**src/rtl/rand_arbiter_pkg.sv**
```systemverilog
// Shared definitions for the random-number arbiter: FSM encoding, LFSR width,
// reset seed and feedback taps.
package rand_arbiter_pkg;

    localparam int unsigned LFSR_W = 10;

    // Value the LFSR holds after reset.
    localparam logic [LFSR_W-1:0] LFSR_SEED_DEFAULT = 10'h155;

    // Right-shifting Galois form: old[0] is fed back into bits 9, 8, 6 and 5.
    localparam logic [LFSR_W-1:0] LFSR_TAPS = 10'h360;

    // A zero seed would lock the LFSR, so it is replaced by this value.
    localparam logic [LFSR_W-1:0] LFSR_ZERO_SUBST = 10'h001;

    typedef enum logic [1:0] {
        StIdle,
        StReduce,
        StDone
    } arb_state_e;

    function automatic logic [LFSR_W-1:0] lfsr_next(input logic [LFSR_W-1:0] cur);
        return (cur >> 1) ^ (cur[0] ? LFSR_TAPS : '0);
    endfunction

endpackage

```
**src/rtl/rand_arbiter_if.sv**
```systemverilog
// Request/result bus between requesters (master) and the arbiter (slave).
interface rand_arbiter_if #(
    parameter int unsigned N_REQ = 3
);
    logic                  reseed;
    logic [9:0]            seed;
    logic [N_REQ-1:0]      req;
    logic [10*N_REQ-1:0]   lim_flat;
    logic [N_REQ-1:0]      ack;
    logic [9:0]            rand_val;
    logic [1:0]            grant_id;
    logic                  busy;

    modport master (
        output reseed, seed, req, lim_flat,
        input  ack, rand_val, grant_id, busy
    );

    modport slave (
        input  reseed, seed, req, lim_flat,
        output ack, rand_val, grant_id, busy
    );
endinterface

```
**src/rtl/lfsr10_core.sv**
```systemverilog
// Free-running 10-bit LFSR with synchronous reset and parallel load.
module lfsr10_core
    import rand_arbiter_pkg::*;
#(
    parameter logic [LFSR_W-1:0] SEED = LFSR_SEED_DEFAULT
) (
    input  logic              clk,
    input  logic              rst,
    input  logic              load,
    input  logic [LFSR_W-1:0] load_val,
    output logic [LFSR_W-1:0] state
);

    logic [LFSR_W-1:0] r_state;

    // Reset beats load, load beats advance.
    always_ff @(posedge clk) begin
        if (rst) begin
            r_state <= SEED;
        end else if (load) begin
            r_state <= load_val;
        end else begin
            r_state <= lfsr_next(r_state);
        end
    end

    assign state = r_state;

endmodule

```
**src/rtl/rand_arbiter.sv**
```systemverilog
// Round-robin arbiter that hands each winner a random value reduced modulo its
// own limit, using a 10-step restoring modulo datapath.
module rand_arbiter
    import rand_arbiter_pkg::*;
#(
    parameter int unsigned       N_REQ        = 3,
    parameter logic [LFSR_W-1:0] SEED_DEFAULT = LFSR_SEED_DEFAULT
) (
    input  logic          clk,
    input  logic          rst,
    rand_arbiter_if.slave arb_bus
);

    arb_state_e  r_state, w_state_next;
    logic [1:0]  r_last, w_last_next;
    logic [1:0]  r_grant, w_grant_next;
    logic [9:0]  r_opnd, w_opnd_next;
    logic [9:0]  r_lim, w_lim_next;
    logic [9:0]  r_rand, w_rand_next;
    logic [3:0]  r_k, w_k_next;

    logic [9:0]  w_lfsr;
    logic [9:0]  w_load_val;
    logic        w_any_req;
    logic        w_found_hi;
    logic [1:0]  w_lo_idx;
    logic [1:0]  w_hi_idx;
    logic [1:0]  w_winner;
    logic [9:0]  w_win_lim;
    logic [18:0] w_shifted;
    logic [9:0]  w_step;
    logic [N_REQ-1:0] w_ack;

    assign w_load_val = (arb_bus.seed == '0) ? LFSR_ZERO_SUBST : arb_bus.seed;

    lfsr10_core #(
        .SEED (SEED_DEFAULT)
    ) u_lfsr (
        .clk      (clk),
        .rst      (rst),
        .load     (arb_bus.reseed),
        .load_val (w_load_val),
        .state    (w_lfsr)
    );

    // Round-robin pick: first requester above last_grant, else lowest requester.
    always_comb begin
        w_any_req  = 1'b0;
        w_found_hi = 1'b0;
        w_lo_idx   = '0;
        w_hi_idx   = '0;
        w_win_lim  = '0;
        for (int i = 0; i < int'(N_REQ); i++) begin
            if (!w_any_req && arb_bus.req[i]) begin
                w_any_req = 1'b1;
                w_lo_idx  = 2'(i);
            end
            if (!w_found_hi && arb_bus.req[i] && (i > int'(r_last))) begin
                w_found_hi = 1'b1;
                w_hi_idx   = 2'(i);
            end
        end
        w_winner = w_found_hi ? w_hi_idx : w_lo_idx;
        for (int i = 0; i < int'(N_REQ); i++) begin
            if (w_winner == 2'(i)) begin
                w_win_lim = arb_bus.lim_flat[i*10 +: 10];
            end
        end
    end

    // One restoring-modulo step; the 19-bit compare keeps lim<<9 exact.
    always_comb begin
        w_shifted = {9'd0, r_lim} << r_k;
        w_step    = r_opnd;
        if ({9'd0, r_opnd} >= w_shifted) begin
            // Subtrahend is <= operand here, so its upper bits are zero.
            w_step = r_opnd - w_shifted[9:0];
        end
    end

    // FSM next-state and datapath updates.
    always_comb begin
        w_state_next = r_state;
        w_last_next  = r_last;
        w_grant_next = r_grant;
        w_opnd_next  = r_opnd;
        w_lim_next   = r_lim;
        w_rand_next  = r_rand;
        w_k_next     = r_k;
        unique case (r_state)
            StIdle: begin
                if (w_any_req) begin
                    w_state_next = StReduce;
                    w_opnd_next  = w_lfsr;
                    w_lim_next   = w_win_lim;
                    w_grant_next = w_winner;
                    w_k_next     = 4'd9;
                end
            end
            StReduce: begin
                w_opnd_next = w_step;
                w_k_next    = r_k - 4'd1;
                if (r_k == 4'd0) begin
                    w_state_next = StDone;
                    w_rand_next  = w_step;
                end
            end
            StDone: begin
                w_state_next = StIdle;
                w_last_next  = r_grant;
            end
            default: w_state_next = StIdle;
        endcase
    end

    // State register; reset abandons any in-flight operation.
    always_ff @(posedge clk) begin
        if (rst) begin
            r_state <= StIdle;
            r_last  <= 2'(N_REQ - 1);
            r_grant <= '0;
            r_opnd  <= '0;
            r_lim   <= '0;
            r_rand  <= '0;
            r_k     <= '0;
        end else begin
            r_state <= w_state_next;
            r_last  <= w_last_next;
            r_grant <= w_grant_next;
            r_opnd  <= w_opnd_next;
            r_lim   <= w_lim_next;
            r_rand  <= w_rand_next;
            r_k     <= w_k_next;
        end
    end

    // Ack pulse goes only to the granted requester while in DONE.
    always_comb begin
        w_ack = '0;
        for (int i = 0; i < int'(N_REQ); i++) begin
            w_ack[i] = (r_state == StDone) && (r_grant == 2'(i));
        end
    end

    assign arb_bus.ack      = w_ack;
    assign arb_bus.rand_val = r_rand;
    assign arb_bus.grant_id = r_grant;
    assign arb_bus.busy     = (r_state != StIdle);

endmodule

```
**src/flat_wrapper.sv**
```systemverilog
// flat-port wrapper written by rule: the top's interface ports become plain ports
module rand_arbiter_flat import rand_arbiter_pkg::*;
#(
    parameter int unsigned       N_REQ        = 3,
    parameter logic [LFSR_W-1:0] SEED_DEFAULT = LFSR_SEED_DEFAULT
)
  (clk, rst, arb_bus_reseed, arb_bus_seed, arb_bus_req, arb_bus_lim_flat, arb_bus_ack, arb_bus_rand_val, arb_bus_grant_id, arb_bus_busy);
  rand_arbiter_if #(.N_REQ(N_REQ)) arb_bus_i ();
  input  logic clk;
  input  logic rst;
  input wire logic [$bits(arb_bus_i.reseed)-1:0] arb_bus_reseed;
  input wire logic [$bits(arb_bus_i.seed)-1:0] arb_bus_seed;
  input wire logic [$bits(arb_bus_i.req)-1:0] arb_bus_req;
  input wire logic [$bits(arb_bus_i.lim_flat)-1:0] arb_bus_lim_flat;
  output wire logic [$bits(arb_bus_i.ack)-1:0] arb_bus_ack;
  output wire logic [$bits(arb_bus_i.rand_val)-1:0] arb_bus_rand_val;
  output wire logic [$bits(arb_bus_i.grant_id)-1:0] arb_bus_grant_id;
  output wire logic [$bits(arb_bus_i.busy)-1:0] arb_bus_busy;
  assign arb_bus_i.reseed = arb_bus_reseed;
  assign arb_bus_i.seed = arb_bus_seed;
  assign arb_bus_i.req = arb_bus_req;
  assign arb_bus_i.lim_flat = arb_bus_lim_flat;
  assign arb_bus_ack = arb_bus_i.ack;
  assign arb_bus_rand_val = arb_bus_i.rand_val;
  assign arb_bus_grant_id = arb_bus_i.grant_id;
  assign arb_bus_busy = arb_bus_i.busy;
  rand_arbiter #(.N_REQ(N_REQ), .SEED_DEFAULT(SEED_DEFAULT)) u_core (.clk(clk), .rst(rst), .arb_bus(arb_bus_i));
endmodule
```
**config.mk**
```make
export PLATFORM = asap7
export DESIGN_NAME = rand_arbiter_flat
export DESIGN_NICKNAME = d
export VERILOG_FILES = /design/src/rtl/rand_arbiter_pkg.sv /design/src/rtl/rand_arbiter_if.sv /design/src/rtl/lfsr10_core.sv /design/src/rtl/rand_arbiter.sv /design/src/flat_wrapper.sv
export SDC_FILE = /design/constraint.sdc
export NUM_CORES = 1
export LEC_CHECK = 0
export BUFFER_PORTS_ARGS = -buffer_cell BUFx4_ASAP7_75t_R
export CORE_MARGIN = 0.5
export CORE_UTILIZATION = 25
export CORNER = BC
export DETAILED_ROUTE_END_ITERATION = 10
export GPL_TIMING_DRIVEN = 0
export SYNTH_ARGS = -nofsm -noshare
export SYNTH_HDL_FRONTEND = slang
export SYNTH_HIERARCHICAL = 1
export SYNTH_MINIMUM_KEEP_SIZE = 0
export SYNTH_SLANG_ARGS = --single-unit
```
**constraint.sdc**
```tcl
# times in ps, capacitances in fF
create_clock -name clk -period 540 [get_ports clk]
set_clock_uncertainty 10 [all_clocks]
set_input_delay 54 -clock clk [delete_from_list [all_inputs] [get_ports clk]]
set_output_delay 54 -clock clk [all_outputs]
set_load 2 [all_outputs]
```
==> results of run 1 <==
## logic make-up (layout without fill, tap and decap cells)
| logic type | count (synthesis) | after routing | share of synthesized area (%) |
|---|---|---|---|
| simple gates | 175 | 175 | 29.2 |
| xor+xnor | 15 | 15 | 4.32 |
| flops | 50 | 50 | 26.2 |
| fa+ha+maj | 5 | 5 | 1.33 |
| buf+inv | 79 | 147 | 8.71 |
| compound gates | 140 | 140 | 30.3 |
## per-layer routing
layer / part of all wire, % / wire length, um / global-route usage (%)
M2: 41 / 509 / 14.3
M3: 49 / 614 / 12.2
M4: 7.1 / 88 / 1.44
M5: 2.4 / 30 / 1.36
M6: 0 / 0 / 0
M7: 0 / 0 / 0
## layout make-up
| class | count | area [sq um] | share of cell area, % |
|---|---|---|---|
| clock inverter | 1 | 0.321 | 0.483 |
| tap | 110 | 3.21 | 4.83 |
| clock buffer | 7 | 0.977 | 1.47 |
| sequential | 50 | 14.6 | 22.0 |
| timing repair buffer | 60 | 6.12 | 9.23 |
| inverter | 50 | 2.25 | 3.38 |
| multi-input combinational | 335 | 36.3 | 54.7 |
| buffer | 29 | 2.61 | 3.93 |
## state kept, by name (all words and copies together), names as in the netlist
| signal | count |
|---|---|
| u_core/arb_bus.grant_id | 2 |
| u_core/arb_bus.rand_val | 10 |
| u_core/r_k | 4 |
| u_core/r_last | 2 |
| u_core/r_lim | 10 |
| u_core/r_opnd | 10 |
| u_core/r_state | 2 |
| u_core/u_lfsr/state | 10 |
## placed cells by master, fill, tap and decap left out, types with 23 or more instances in the layout
master    count
OR3x1        33
BUFx2        23
DFFHQNx1     50
OA211x2      41
OA21x2       29
NAND2x1      36
BUFx4        65
AO21x1       23
AND2x2       25
INVx1        49
## worst min path at each step
stage	endpoint	slack, ps	depth (start not counted)
3_5_place_dp	u_core/r_opnd[9]	34	1
5_1_grt	u_core/u_lfsr/state[5]	12	2
2_1_floorplan	u_core/arb_bus.rand_val[8]	31	1
3_3_place_gp	u_core/r_opnd[9]	35	1
6_report	u_core/u_lfsr/state[5]	15	2
4_1_cts	u_core/u_lfsr/state[5]	13	2
## power by group
| part | internal, uW | switching (uW) | leakage, uW | total (uW) |
|---|---|---|---|---|
| Clock | 49.1 | 49.6 | 0.000931 | 98.7 |
| Sequential | 174 | 24.8 | 0.00791 | 199 |
| Combinational | 230 | 203 | 0.0344 | 433 |
| Total | 454 | 277 | 0.0433 | 731 |
## worst max-delay path, cell delays in order (launching register included)
cell and delay, ps:
DFFHQNx1 46, BUFx6f 19, NAND2x1 10, OA211x2 31
OR2x2 20, MAJx2 28, OA211x2 29, OR4x1 27
AO32x1 28, MAJx3 33, NOR2x2 15, BUFx6f 20
AND5x2 29, AO221x2 16
## per-stage QoR
step | instance area [sq um] | total power, uW | hold slack, ps | instances | worst slack (ps)
3_5_place_dp | 65.1 | 636 | 34.2 | 634 | 166
5_1_grt | 66.4 | 754 | 12.4 | 642 | 159
6_report | 66.4 | 731 | 15.0 | 642 | 166
2_1_floorplan | 55.7 | 574 | 30.7 | 464 | 186
3_3_place_gp | 65.1 | 633 | 34.8 | 634 | 168
4_1_cts | 66.4 | 731 | 13.2 | 642 | 169
==> reports/results.ini, run 1 <==
[place]
io_buffers = 60
gp_congestion = 0.554
dpl.hpwl_um = 999

[clock_tree]
ctsHoldBuffers = 0
cts_setup_buffers = 0
ctsResizeCount = 0
htreeDepth = 2
clkTransAtPathRegs_ps = 22
cts_inserted_buffers = 5
clk_latency_ps = 46
clk_path_buf_depth = 2
cts_tree = done
clkSinkCount = 50
root_buffer = BUFx4

[sta]
fin_crit_ps = 374
final-hold-violation-count = 0
drv_slew = 0
setup_violations = 0
rsz0062_at_grt = false
max_freq_mhz = 2670
fin_crit_sh_pct = 69.2
worstMarginPinSlew_ps = 63.4
final.setup.tns_ps = 0
slew_headroom_pct = 80.2

[worst_hold_path]
worstHoldPathType = in2reg
worstHoldStart = arb_bus_reseed

[synthesis]
synth.distinct_cells = 43
syn_area_per_cell_sq_um = 0.120
synth_seq_cells = 50
yosysSeqAreaShare_pct = 26.2
yosysTopAreaCell = DFFHQNx1
synth_most_common_cell = DFFHQNx1
synth_common_cells = 50 x DFFHQNx1, 49 x INVx1, 41 x OA211x2
synth_top_area_share_pct = 26.2
ys_async_sr_fraction_pct = 0
synthTopCellsByArea = DFFHQNx1 26%, OA211x2 8.6%, NAND2x1 5.7%
synth_fp_nets = 511
yosys_warnings = 34
syn_area_sq_um = 55.7
syn_inst = 464
synthFlopType = DFFHQNx1

[setup_path]
cp-endpoint = u_core/arb_bus.rand_val[0]
r2r_end = u_core/arb_bus.rand_val[0]
crit_type = reg2reg
r2r.worst_path.cells = 13
critPathMaxFanout = 10
critPathLaunchType = flip-flop
crit_arrival_ps = 402
r2r_setup_slack_ps = 166
crit_start = u_core/r_k[1]
critPathRequiredTime_ps = 568
worstSetupEndpointType = flip-flop
reg2reg_from = u_core/r_k[1]

[route]
wire_per_inst_um = 1.93
drtIter0Drc = 95
dr.pass1.iters = 4
route.vias.total = 4522
vias_per_cell = 7.04
drt-total-wl_mm = 1.24
drc_errors = 0
final_antenna_net_count = 0

[pwr]
ir_drop_mv = 2.25
power.density_mw_per_mm2 = 11000
p_leak_uw = 0.0433

[die]
rows = 55
core_area_sq_um = 221
die_y_um = 15.9
die_x_um = 15.9
dieArea_sq_um = 254
initial_core_util_pct = 25.3
io_pins = 62

[finish]
nets = 578
finish.utilization_pct = 30.1
area_growth_pct = 19.1
fill_cells = 1001
antenna_cells = 0
drive_gt1_share_pct = 45.9

[grt]
overflow = 0
grt_pass1_wl_mm = 1.99
grt_pass1_vias = 4262
grt_max_degree = 17
track_usage_pct = 6.05

[outcome]
status = finished clean

[run]
drv_cap = 0

Power figures use the tool's default switching activity.
==> run 2: changes to the inputs <==
Settings changed: ABC_AREA from default to 1.
Clock period 540 ps to 353 ps, I/O delays scaled along.
==> reports/results.ini, run 2 <==
[synthesis]
syn_area_per_cell_sq_um = 0.115  ; -4.2%
yosysTopAreaCell = DFFHQNx1
yosysSeqAreaShare_pct = 21.5  ; -4.6 points
ys_async_sr_fraction_pct = 0  ; unchanged
synth_most_common_cell = AOI21x1
synth_common_cells = 81 x AOI21x1, 77 x INVx1, 77 x OAI21x1
synth_top_area_share_pct = 21.5  ; -4.6 points
synthTopCellsByArea = DFFHQNx1 22%, AOI21x1 14%, OAI21x1 13%
syn_inst = 589  ; +27%
yosys_warnings = 34  ; unchanged
syn_area_sq_um = 67.8  ; +22%
synth_seq_cells = 50  ; unchanged
synthFlopType = DFFHQNx1
synth_fp_nets = 636  ; +24%
synth.distinct_cells = 37  ; -14%

[setup_path]
r2r_setup_slack_ps = 27  ; -139 ps
max_stage_delay_ps = 55  ; +9 ps
path_depth = 15  ; +2
slowest_stage = DFFHQNx1
critPathMaxFanout = 10  ; unchanged
worstSetupEndpointType = flip-flop
r2r.worst_path.cells = 15  ; +2
crit_start = u_core/r_k[0]
crit_arrival_ps = 350  ; -53 ps
crit_type = reg2reg
critPathRequiredTime_ps = 377  ; -192 ps
reg2reg_from = u_core/r_k[0]
cp_top_family = compound AO/OA/AOI/OAI gates
crit_path_cell_trace = BUFx12f > NOR2x2 > OAI21x1 > NAND2x1 > NAND2x1 > NOR2x1 > NAND2x1 > AOI21x1 > OAI21x1 > AOI21x1 > OAI21x1 > AOI21x1 > OAI21x1 > NAND2x1 > AOI21x1
crit_buf_inv = 1  ; -1
critPathLaunchType = flip-flop

[worst_hold_path]
worstHoldStart = arb_bus_reseed
worstHoldPathType = in2reg
hold_path_depth = 3  ; +1

[die]
die_x_um = 17.5  ; +9.6%
initial_core_util_pct = 25.5  ; +0.21 points
die_y_um = 17.5  ; +9.6%
dieArea_sq_um = 305  ; +20%
rows = 60  ; +9.1%
core_area_sq_um = 266  ; +21%
io_pins = 62  ; unchanged

[route]
dr_wl_m4_um = 53  ; -40%
wl_m2_um = 570  ; +12%
drc_errors = 0  ; unchanged
final_antenna_net_count = 0  ; unchanged
dr_wl_m3_um = 764  ; +24%
route.vias.total = 5082  ; +12%
wire_per_inst_um = 1.81  ; -6.5%
drt-total-wl_mm = 1.42  ; +15%
vias_per_cell = 6.46  ; -8.3%
drtIter0Drc = 58  ; -39%
dr.pass1.iters = 3  ; -1

[place]
io_buffers = 60  ; unchanged
dpl.hpwl_mm = 1.20  ; +20%
place_inst = 769  ; +21%
gp_congestion = 0.564  ; +1.8%

[clock_tree]
cts_tree = done
cts_inserted_buffers = 5  ; unchanged
clkTransAtPathRegs_ps = 22  ; about the same
clk_latency_ps = 44  ; about the same
root_buffer = BUFx4
clkSinkCount = 50  ; unchanged
htreeDepth = 2  ; unchanged
clk_path_buf_depth = 2  ; unchanged

[grt]
grt_pass1_wl_mm = 2.31  ; +16%
track_usage_pct = 5.84  ; -0.21 points
grt_pass1_vias = 4904  ; +15%
overflow = 0  ; unchanged
grt_max_degree = 16  ; -1

[sta]
fin_crit_sh_pct = 92.4  ; +23 points
drv_slew = 0  ; unchanged
final.setup.tns_ps = 0  ; unchanged
final-hold-violation-count = 0  ; unchanged
fin_crit_ps = 326  ; -47.9 ps
setup_violations = 0  ; unchanged
timing.hold.ws_ps = 6.24  ; -8.73 ps
max_freq_mhz = 3070  ; +15%
rsz0062_at_grt = false
worstMarginPinSlew_ps = 63.0  ; -0.385 ps
slew_headroom_pct = 80.3  ; +0.12 points

[finish]
nets = 713  ; +23%
area_growth_pct = 16.5
final_common_cell = AOI21x1
finish.utilization_pct = 29.7  ; -0.40 points
antenna_cells = 0  ; unchanged
drive_gt1_share_pct = 28.9  ; -17 points
fill_cells = 1267  ; +27%
layout_common_cells = 81 x AOI21x1, 77 x INVx1, 77 x OAI21x1
instances_no_fill = 787  ; +23%

[pwr]
p_leak_uw = 0.0474  ; +9.5%
power.density_mw_per_mm2 = 14900  ; +36%
ir_drop_mv = 3.28  ; +46%
total_power_uw = 1180  ; +61%

[outcome]
status = finished clean

[run]
drv_cap = 0  ; unchanged

-- run 2: final timing paths --
check | to
hold reg to reg | u_core/u_lfsr/state[2]
hold / removal | u_core/u_lfsr/state[6]
setup / recovery | u_core/r_opnd[0]
setup reg to reg | u_core/r_opnd[0]
-- run 2: kinds of logic (layout without fill, tap and decap cells) --
group | after synthesis | in the layout | synth area share, %
xor+xnor | 17 | 17 | 4.04
buf+inv | 113 | 191 | 10.4
flops | 50 | 50 | 21.5
compound gates | 240 | 240 | 39.5
simple gates | 167 | 167 | 24.1
fa+ha+maj | 2 | 2 | 0.495
-- run 2: metal layers --
metal / GRT usage (%) / up-vias / share of wire [%]
M1: - / 2100 / -
M2: 13.1 / 2778 / 40
M3: 12.9 / 158 / 54
M4: 0.748 / 46 / 3.7
M5: 1.30 / 0 / 2.5
M6: 0 / 0 / 0
M7: 0 / - / 0
-- run 2: report_power, final --
group          total (uW)  internal, uW  switching (uW)  leakage (uW)
Combinational         763           310             452        0.0388
Sequential            291           260            31.7       0.00791
Clock                 125          50.3            75.0      0.000636
-- run 2: timing repair --
item                                   in CTS  in global routing
endpoints found under the hold margin      11                  0
gates resized for setup                     0                  0
setup buffers                               0                  0
hold buffers                               10                  0
-- run 2: tightest hold or removal path: cells and delay by family --
family / cells / cell delay, ps
AOI/OAI and AO/OA: 1 / 7
buffers and inverters: 2 / 31
-- run 2: cell type report --
class / count / area, sq um / share of cell area, %
Multi-Input combinational cell: 426 / 46.2 / 58.4
Sequential cell: 50 / 14.6 / 18.5
Buffer: 29 / 3.15 / 3.99
Clock buffer: 7 / 0.744 / 0.941
Clock inverter: 1 / 0.102 / 0.129
Inverter: 84 / 3.89 / 4.93
Tap cell: 120 / 3.50 / 4.43
Timing Repair Buffer: 70 / 6.85 / 8.68
-- run 2: metrics by stage --
stage               area, sq um  worst slack [ps]
detailed placement         77.4              30.7
global route               79.0              14.3
finish                     79.0              27.0
global placement           77.4              31.6
floorplan                  67.8              56.1
CTS                        79.0              31.1
